==> src/rtl/uart_cmd_parser_pkg.sv <==
// Shared definitions for the UART host-command parser: FSM states,
// default header bytes, command ids used by the config registers, and
// the acknowledge byte constants.
package uart_cmd_parser_pkg;

  typedef enum logic [2:0] {
    S_IDLE,
    S_HDR1,
    S_CMD,
    S_LEN,
    S_PAY,
    S_CHK
  } state_t;

  localparam logic [7:0] HDR0_DEF        = 8'h55;
  localparam logic [7:0] HDR1_DEF        = 8'hAA;
  localparam int         MAX_LEN_DEF     = 8;
  localparam int         TIMEOUT_CYC_DEF = 25800;

  localparam logic [7:0] CMD_SET_THRESH  = 8'h01;
  localparam logic [7:0] CMD_SET_WINDOW  = 8'h02;

  localparam logic [7:0] ACK_OK_MASK     = 8'h80;
  localparam logic [7:0] ACK_ERR         = 8'hEE;

  // Ack byte returned to the host for an accepted command.
  function automatic logic [7:0] ack_for_cmd(input logic [7:0] id);
    return id ^ ACK_OK_MASK;
  endfunction

endpackage

==> src/rtl/uart_cmd_parser_timeout.sv <==
// uart_byte_timeout: inter-byte timeout as a loadable down-counter.
// The window restarts on every received byte and whenever the parser is
// idle; expire is raised on the last cycle of a full silent window,
// unless a byte arrives in that same cycle.
module uart_byte_timeout #(
  parameter int CYC = 25800
) (
  input  logic clk,
  input  logic reset,
  input  logic clear,
  input  logic run,
  output logic expire
);

  localparam int              W    = $clog2(CYC + 1);
  localparam logic [W-1:0]    LOAD = W'(CYC - 1);

  logic [W-1:0] cnt;

  // Reload on each byte or while idle, otherwise count down to terminal count.
  always_ff @(posedge clk or negedge reset) begin
    if (!reset) begin
      cnt <= LOAD;
    end else if (clear || !run) begin
      cnt <= LOAD;
    end else if (cnt != '0) begin
      cnt <= cnt - 1'b1;
    end
  end

  assign expire = run && !clear && (cnt == '0);

endmodule

==> src/rtl/uart_cmd_parser.sv <==
// uart_cmd_parser: decodes framed host commands from the UART receive
// byte stream: HDR0 HDR1 CMD LEN P0..P(LEN-1) CHK, CHK = CMD+LEN+sum(P).
// Good frames give a one-cycle cmd_valid with held id/len/payload; bad
// frames give one-cycle error pulses and bump a saturating err_cnt.
// Optional build macro UART_CMD_ACK_EN adds a one-deep acknowledge path
// (tx_busy in, ack_data/ack_en out).
//
// state  | meaning
// S_IDLE | hunting for HDR0
// S_HDR1 | HDR0 seen, expecting HDR1 (repeated HDR0 resyncs here)
// S_CMD  | next byte is the command id
// S_LEN  | next byte is the payload length
// S_PAY  | collecting payload bytes
// S_CHK  | next byte is the checksum
module uart_cmd_parser
  import uart_cmd_parser_pkg::*;
#(
  parameter int         MAX_LEN     = MAX_LEN_DEF,
  parameter logic [7:0] HDR0        = HDR0_DEF,
  parameter logic [7:0] HDR1        = HDR1_DEF,
  parameter int         TIMEOUT_CYC = TIMEOUT_CYC_DEF
) (
  input  logic                   clk,
  input  logic                   reset,
  input  logic [7:0]             rx_data,
  input  logic                   rx_en,
`ifdef UART_CMD_ACK_EN
  input  logic                   tx_busy,
  output logic [7:0]             ack_data,
  output logic                   ack_en,
`endif
  output logic                   cmd_valid,
  output logic [7:0]             cmd_id,
  output logic [4:0]             cmd_len,
  output logic [MAX_LEN*8-1:0]   cmd_payload,
  output logic                   err_chk,
  output logic                   err_len,
  output logic                   err_timeout,
  output logic [7:0]             err_cnt
);

  state_t                    state;
  logic [7:0]                cmd_cur;
  logic [7:0]                sum;
  logic [4:0]                len;
  logic [3:0]                idx;
  logic [MAX_LEN-1:0][7:0]   pay_buf;
  logic                      expire;
  logic                      good_d;
  logic                      bad_chk_d;
  logic                      bad_len_d;
  logic                      any_err_d;

  uart_byte_timeout #(.CYC(TIMEOUT_CYC)) u_timeout (
    .clk    (clk),
    .reset  (reset),
    .clear  (rx_en),
    .run    (state != S_IDLE),
    .expire (expire)
  );

  // Decide frame outcome for the byte being presented this cycle.
  always_comb begin
    good_d    = 1'b0;
    bad_chk_d = 1'b0;
    bad_len_d = 1'b0;
    if (rx_en) begin
      case (state)
        S_LEN:   bad_len_d = (rx_data > 8'(MAX_LEN));
        S_CHK: begin
          good_d    = (rx_data == sum);
          bad_chk_d = (rx_data != sum);
        end
        default: ;
      endcase
    end
    any_err_d = bad_chk_d | bad_len_d | expire;
  end

  // Frame FSM, payload buffer and registered command/error outputs.
  always_ff @(posedge clk or negedge reset) begin
    if (!reset) begin
      state       <= S_IDLE;
      cmd_cur     <= '0;
      sum         <= '0;
      len         <= '0;
      idx         <= '0;
      pay_buf     <= '0;
      cmd_valid   <= 1'b0;
      cmd_id      <= '0;
      cmd_len     <= '0;
      cmd_payload <= '0;
      err_chk     <= 1'b0;
      err_len     <= 1'b0;
      err_timeout <= 1'b0;
      err_cnt     <= '0;
    end else begin
      cmd_valid   <= good_d;
      err_chk     <= bad_chk_d;
      err_len     <= bad_len_d;
      err_timeout <= expire;
      if (any_err_d && (err_cnt != 8'hFF)) begin
        err_cnt <= err_cnt + 8'd1;
      end
      if (good_d) begin
        cmd_id      <= cmd_cur;
        cmd_len     <= len;
        cmd_payload <= pay_buf;
      end

      if (expire) begin
        state <= S_IDLE;
      end else if (rx_en) begin
        case (state)
          S_IDLE: begin
            if (rx_data == HDR0) state <= S_HDR1;
          end
          S_HDR1: begin
            if (rx_data == HDR1)      state <= S_CMD;
            else if (rx_data != HDR0) state <= S_IDLE;
          end
          S_CMD: begin
            cmd_cur <= rx_data;
            sum     <= rx_data;
            pay_buf <= '0;
            idx     <= '0;
            state   <= S_LEN;
          end
          S_LEN: begin
            if (bad_len_d) begin
              state <= S_IDLE;
            end else begin
              len   <= rx_data[4:0];
              sum   <= sum + rx_data;
              state <= (rx_data == 8'd0) ? S_CHK : S_PAY;
            end
          end
          S_PAY: begin
            for (int i = 0; i < MAX_LEN; i++) begin
              if (idx == i[3:0]) pay_buf[i] <= rx_data;
            end
            idx <= idx + 4'd1;
            sum <= sum + rx_data;
            if ({1'b0, idx} == (len - 5'd1)) state <= S_CHK;
          end
          S_CHK:   state <= S_IDLE;
          default: state <= S_IDLE;
        endcase
      end
    end
  end

`ifdef UART_CMD_ACK_EN
  logic       ack_pend;
  logic [7:0] ack_val;

  // One-entry ack slot: send when the transmitter is free, newest wins.
  always_ff @(posedge clk or negedge reset) begin
    if (!reset) begin
      ack_pend <= 1'b0;
      ack_val  <= '0;
      ack_en   <= 1'b0;
      ack_data <= '0;
    end else begin
      ack_en <= 1'b0;
      if (ack_pend && !tx_busy) begin
        ack_en   <= 1'b1;
        ack_data <= ack_val;
        ack_pend <= 1'b0;
      end
      if (cmd_valid || err_chk) begin
        ack_pend <= 1'b1;
        ack_val  <= cmd_valid ? ack_for_cmd(cmd_id) : ACK_ERR;
      end
    end
  end
`endif

endmodule
==> config.mk <==
export PLATFORM = ihp-sg13g2
export DESIGN_NAME = uart_cmd_parser
export DESIGN_NICKNAME = d
export VERILOG_FILES = /design/src/rtl/uart_cmd_parser_pkg.sv /design/src/rtl/uart_cmd_parser_timeout.sv /design/src/rtl/uart_cmd_parser.sv
export SDC_FILE = /design/constraint.sdc
export NUM_CORES = 1
export LEC_CHECK = 0
export ABC_CLOCK_PERIOD_IN_PS = 4090
export BUFFER_PORTS_ARGS = -buffer_cell sg13g2_buf_2
export CORE_MARGIN = 25
export CORE_UTILIZATION = 50
export CTS_BUF_LIST = sg13g2_buf_2 sg13g2_buf_4 sg13g2_buf_8
export DETAILED_ROUTE_END_ITERATION = 8
export PLACE_DENSITY = 0.72
export SLEW_MARGIN = 5
export SYNTH_ARGS = -nofsm -noshare
export SYNTH_HDL_FRONTEND = slang
export SYNTH_SLANG_ARGS = --single-unit
==> constraint.sdc <==
create_clock -name clk -period 4.09 [get_ports clk]
set_input_delay 0.818 -clock clk [delete_from_list [all_inputs] [get_ports clk]]
set_output_delay 0.818 -clock clk [all_outputs]
set_load 0.01 [all_outputs]
Yosys cells after proc, flatten, opt, wreduce, memory -nomap -nowiden
Index checks and enable logic that the tools add are counted.
{"block": "totals", "reg_bits": 196, "latch_bits": 0, "mem_bits_rw": 0, "romBits": 0, "inputBits": 11, "elab_cells": 121, "memories": 0}
{"block": "classes", "n_addsub": 5, "multipliers": 0, "n_div": 0, "order_cmp": 1, "n_eq_ne": 31, "n_shift": 0, "n_mux": 29, "n_bitwise": 4, "n_reduce_logical": 29}
{"op": "64-bit one-hot mux with 2 select lines", "n": 1}
{"op": "8-bit two-way mux", "n": 9}
{"op": "4-bit AND reduction", "n": 11}
{"op": "15-bit two-way mux", "n": 2}
{"op": "8-bit one-hot mux with 3 select lines", "n": 1}
{"op": "3-bit two-way mux", "n": 7}
{"op": "2-bit != test (second input constant)", "n": 9}
{"op": "4-bit by 3-bit equality test with 1-bit output (second input constant)", "n": 4}
{"op": "15-bit logical NOT", "n": 1}
{"op": "3-bit one-hot mux with 5 select lines", "n": 1}
{"op": "15-bit nonzero test", "n": 1}
{"op": "15-bit by 1-bit subtractor with 15-bit output (second input constant)", "n": 1}
{"op": "8-bit by 1-bit adder with 8-bit output (second input constant)", "n": 1}
{"op": "8-bit adder", "n": 1}
{"op": "4-bit by 2-bit equality test with 1-bit output (second input constant)", "n": 2}
{"op": "8-bit by 7-bit equality test with 1-bit output (second input constant)", "n": 1}
{"op": "8-bit equality test", "n": 1}
{"op": "8-bit equality test (second input constant)", "n": 1}
{"op": "8-bit by 4-bit greater-than comparator with 1-bit output (second input constant)", "n": 1}
{"op": "8-bit logical NOT", "n": 1}
{"op": "8-bit by 7-bit != test with 1-bit output (second input constant)", "n": 1}
{"op": "8-bit != test", "n": 1}
{"op": "8-bit != test (second input constant)", "n": 1}
{"op": "4-bit one-hot mux with 2 select lines", "n": 1}
{"op": "other kinds (20)", "n": 38}

Longest topological paths before layout
{"block": "depth", "ltp_word": 7, "ltp_mapped": 11, "depth_no_buf": 10}

Modules after synthesis
From an unflattened synthesis, not the netlist that was laid out.
{"block": "hier_totals", "hier_cells": 728, "area_unflattened_um2": 15710.6}
{"module": "uart_cmd_parser", "n_inst": 1, "cells_per_inst": 649, "area_each_um2": 14317.2}
{"module": "uart_byte_timeout", "n_inst": 1, "cells_per_inst": 79, "area_each_um2": 1393.5}

Worst setup path before layout
Ideal clock, no wire load.
{"block": "synth_path", "path_kind": "input port to flip-flop", "startpoint": "in rx_data[0]", "endpoint": "reg sum[7]", "setup_ns": 0.127, "t_arrival_ns": 1.990, "path_slack_ns": 1.973, "cell_stages": 10, "path_buffers": 2, "path_cell_list": "buf_2 and3_1 a221oi_1 or3_1 a221oi_1 or2_1 buf_1 mux2_1 o21ai_1 nand3_1"}
{"block": "synth_between", "elab_chain_cells": 5, "word_cells_on_any_way": 8, "classes_between": "add/sub: 1; order compare: 1; eq/ne: 1; mux: 4; reduce/logical: 1"}
{"element": "from (decl)", "line_no": "uart_cmd_parser.sv:25", "source": "input logic [7:0] rx_data,"}
{"element": "8-bit by 4-bit greater-than comparator with 1-bit output", "line_no": "uart_cmd_parser.sv:69", "source": "S_LEN: bad_len_d = (rx_data > 8'(MAX_LEN));"}
{"element": "1-bit two-way mux", "line_no": "uart_cmd_parser.sv:68", "source": "case (state)"}
{"element": "1-bit two-way mux", "line_no": "uart_cmd_parser.sv:67", "source": "if (rx_en) begin"}
{"element": "2-bit != test (no source line)"}
{"element": "4-bit AND reduction (no source line)"}
{"element": "to (signal assigned)", "line_no": "uart_cmd_parser.sv:124", "source": "sum <= rx_data;"}
{"element": "to (signal assigned)", "line_no": "uart_cmd_parser.sv:134", "source": "sum <= sum + rx_data;"}
{"element": "to (signal assigned)", "line_no": "uart_cmd_parser.sv:143", "source": "sum <= sum + rx_data;"}
{"element": "to (decl)", "line_no": "uart_cmd_parser.sv:44", "source": "logic [7:0] sum;"}
Several ways; a longest one is shown, not always the timed one. The select of a mux whose other input is x is not followed.
A chain may end at the register's enable or synchronous reset.

Final worst setup path
{"block": "layout_path", "startpoint": "in rx_data[4]", "endpoint": "reg cmd_payload[57]"}
{"block": "layout_between", "elab_chain_cells": 3}
{"element": "8-bit equality test", "line_no": "uart_cmd_parser.sv:71", "source": "good_d = (rx_data == sum);"}
{"element": "1-bit two-way mux", "line_no": "uart_cmd_parser.sv:68"}
{"element": "1-bit two-way mux", "line_no": "uart_cmd_parser.sv:67"}
{"element": "to (signal assigned)", "line_no": "uart_cmd_parser.sv:108", "source": "cmd_payload <= pay_buf;"}
{"element": "to (decl)", "line_no": "uart_cmd_parser.sv:35", "source": "output logic [MAX_LEN*8-1:0] cmd_payload,"}
Every way passes these cells.

==> impl_results.md <==
* Status: finished, violations left
* Violated checks: max-fanout violations
* Layout cell share with drive strength beyond 1 at between 15 and 20%
* Die area at 0.0523 mm²
* Sw Pwr at 0.000847 W
* FMAX at 0.433 GHz
* Critical path endpoint category: flip-flop
* Vias per inst at 6.34
* Yosys warning count at 1
* Synthesized area per cell at around 20 µm²
* R2r startpoint: state[1]
* Slew @ Worst Pin at 699 ps
* Gp weighted congestion at roughly 0.52
* CP most frequent cell: buf_1
* Gr usage total at 7.23%
* Postcts setup bufs at 0
* Mapped Cells at 786
* Hold Violations, Final at 0
* Routed wl Metal4 at between 600 and 700 µm
* Number of nets in the layout at slightly below 1000
* Pins over their fanout limit at 1
* CTS Sinks at 196
* Dominant synthesized flop cell: dfrbpq_1
* Post-detailed-route wirelength per cell at around 29 µm
* P_int at 0.00388 W
* Comb pwr share at 8.7%
* Die W at 229 µm
* Starting Density at 51.6%
* Slew margin rel. at 72.1%
* Vias in the first global route at 6386
* Distinct cells, synth at 32
* Post-layout util at 58.6%
* R2r setup slk at 2060 ps
* Setup ws final at 1780 ps
* Post-DP HPWL at about 21000 µm
* Clock power frac at 29.5%
* Port Buf Inserts at 99
* Reg2reg end: pay_buf[8]
* Clk_skew at 6.60 ps
* Post-route ant nets at 0
* Fin crit period at 2310 ps
* Max FO, Critical Path at 8
* Max_cap viols at 0
* Reg2Reg Depth at 6
* Crit-path cells: buf_2 > buf_1 > nand2_1 > a21oi_1 > nand4_1 > or2_1 > buf_1 > buf_1 > buf_1 > mux2_1
* Arr. time, crit path at 2490 ps
* Initial antenna violation count at 0
* Clk root buf: buf_8
* Number of synthesized register bits at ~200
* CP required at 4270 ps
* Crit path max-delay cell type: buf_1
* Register area share after synthesis at 60.1%
* Leakage at just over 900 nW
* Hold path start: pay_buf[61]
* First-pass GRT wire length at 43600 µm
* DRT iter0 DRCs at 329
* Setup TNS at 0 ps
* Worst Hold End: pay_buf[61]
* Sequential Power Share at 61.8%
* Fin crit share at 56.4%
* Cell row count at 46
* Pre-CTS WS at ~1500 ps
* Largest net degree at the start of global routing at 17
* WL Metal3 at 13200 µm
* Critical path's largest stage delay at 230 ps
* CTS tree: done
* Final setup vio count at 0
* Post-synthesis net count at 797
* Pins Over Slew Limit at 0
* Metal2 wire length at 14300 µm
* Cell Area, Synth at 0.0160 mm²
* Crit Path Class: in2reg
* Via Count at 6064
* DRC errors left at 0
* Remaining Overflow, GRT at 0
* RSZ-0062 raised after global routing: false
* CP startpoint kind: input port
* Area after DPL at 0.0170 mm²
* Clock Path Buffers at 3
* Pwr Total at 0.00473 W
* Die span in y at approximately 230 µm
* Clock slew at reported path FFs at 30 ps
* DRT Wirelength at 28100 µm
* Finished Cell Area at 0.0182 mm²
* Worst skew pair latency at 300 ps
* Worst hold path depth at 2
* Power Dens Cells at 261 mW/mm²
* Antenna Cells at 0
* I/O Pins at 100
* Maximum VDD drop at 2.78 mV
* Post-cts sizing count at 0
* Sw Ratio at 17.9%
* Syn-to-layout area delta at 13.7%
* Hold Buf Count CTS at 0
* DRT Pass-1 Iters at 4
* Hold Crit Class: reg2reg
* H-tree Lvls at 5
* CORE AREA at about 0.031 mm²
* Tapcell count at 0
* CTS buffer count at 49
==> sequential cells by signal (all words and copies together) (netlist names) <==
register / count
cmd_cur: 8
cmd_id: 8
cmd_len: 5
cmd_payload: 64
cmd_valid: 1
err_chk: 1
err_cnt: 8
err_len: 1
err_timeout: 1
idx: 4
len: 5
pay_buf: 64
state: 3
sum: 8
u_timeout.cnt: 15
==> placed cells by master (no fill, tap or decap) <==
cell type / instances
buf_2: 99
inv_4: 1
nor3_1: 17
and3_1: 4
and2_1: 21
nand2b_1: 13
a21oi_2: 1
inv_1: 18
buf_1: 78
buf_8: 49
a21oi_1: 29
nor2_1: 45
nand2_1: 60
a22oi_1: 9
nand4_1: 6
nand3b_1: 3
nor4_1: 2
or4_1: 2
dfrbpq_1: 196
a221oi_1: 7
nor2b_1: 15
nor2_2: 1
or3_1: 6
or2_1: 15
and2_2: 1
nand3_1: 35
xnor2_1: 11
xor2_1: 8
a21o_1: 5
o21ai_1: 81
nor3_2: 2
mux2_1: 117
==> cells in the mapped netlist, drive strengths merged, types with 3 or more instances <==
library cell	number	share of area (%)
a221oi	7	0.64
a21o	5	0.40
nand4	6	0.41
xor2	8	0.73
nand2	60	2.7
nand3b	3	0.24
buf	59	2.8
nand2b	13	0.74
or3	6	0.48
dfrbpq	196	60
o21ai	81	4.6
nand3	35	2.0
a22oi	9	0.61
nor2	46	2.1
nor2b	15	0.85
mux2	117	13
a21oi	30	1.7
nor3	19	1.2
inv	15	0.55
xnor2	11	1.0
and2	22	1.3
or2	15	0.85
and3	4	0.32
==> how the worst max path moves through the flow <==
stage                           from              end
after floorplan           rx_data[0]           sum[7]
after global placement    rx_data[7]           sum[6]
after detailed placement  rx_data[4]  cmd_payload[55]
after CTS                 rx_data[4]  cmd_payload[57]
after global routing      rx_data[4]  cmd_payload[57]
final                     rx_data[4]  cmd_payload[57]
==> worst max-delay path: cells and delay by family <==
family	cells	cell delay (ps)
buffers and inverters	5	900
AND/OR/NAND/NOR	3	510
multiplexers	1	170
AO/OA/AOI/OAI	1	90
==> per-stage QoR <==
stage	std cells	hold slack, ps
6_report	957	281
5_1_grt	957	297
4_1_cts	957	284
3_5_place_dp	904	276
3_3_place_gp	904	274
2_1_floorplan	786	262
==> final cells by class <==
class,instances,area [µm²]
Clock buffer,49,1160
Clock inverter,4,21.8
Fill cell,1593,12800
Inverter,15,87.1
Multi-Input combinational cell,516,5820
Sequential cell,196,9600
Timing Repair Buffer,177,1460
==> routing by layer <==
layer | share of wire [%] | vias up | global-route usage (%)
Metal3 | 47 | 96 | 12.2
Metal2 | 51 | 2758 | 17.1
Metal4 | 2.4 | 2 | 0.160
Metal5 | 0.011 | - | 0
Metal1 | - | 3208 | -
==> cell families (layout without fill, tap and decap cells) <==
logic type | Yosys count | count (layout) | synth area share [%]
flops | 196 | 196 | 60.1
mux | 117 | 117 | 13.3
buf+inv | 74 | 245 | 3.39
simple gates | 248 | 248 | 13.5
xor+xnor | 19 | 19 | 1.73
compound gates | 132 | 132 | 7.99
==> power by group through the flow <==
stage | Clock [W] | Sequential [W] | Combinational [W]
finish | 0.00140 | 0.00292 | 0.000412
global route | 0.00149 | 0.00294 | 0.000456
CTS | 0.00141 | 0.00292 | 0.000409
detailed placement | 0 | 0.00294 | 0.000408
global placement | 0 | 0.00294 | 0.000401
floorplan | 0 | 0.00289 | 0.000339
No activity file was read; power rests on OpenSTA's default activity.
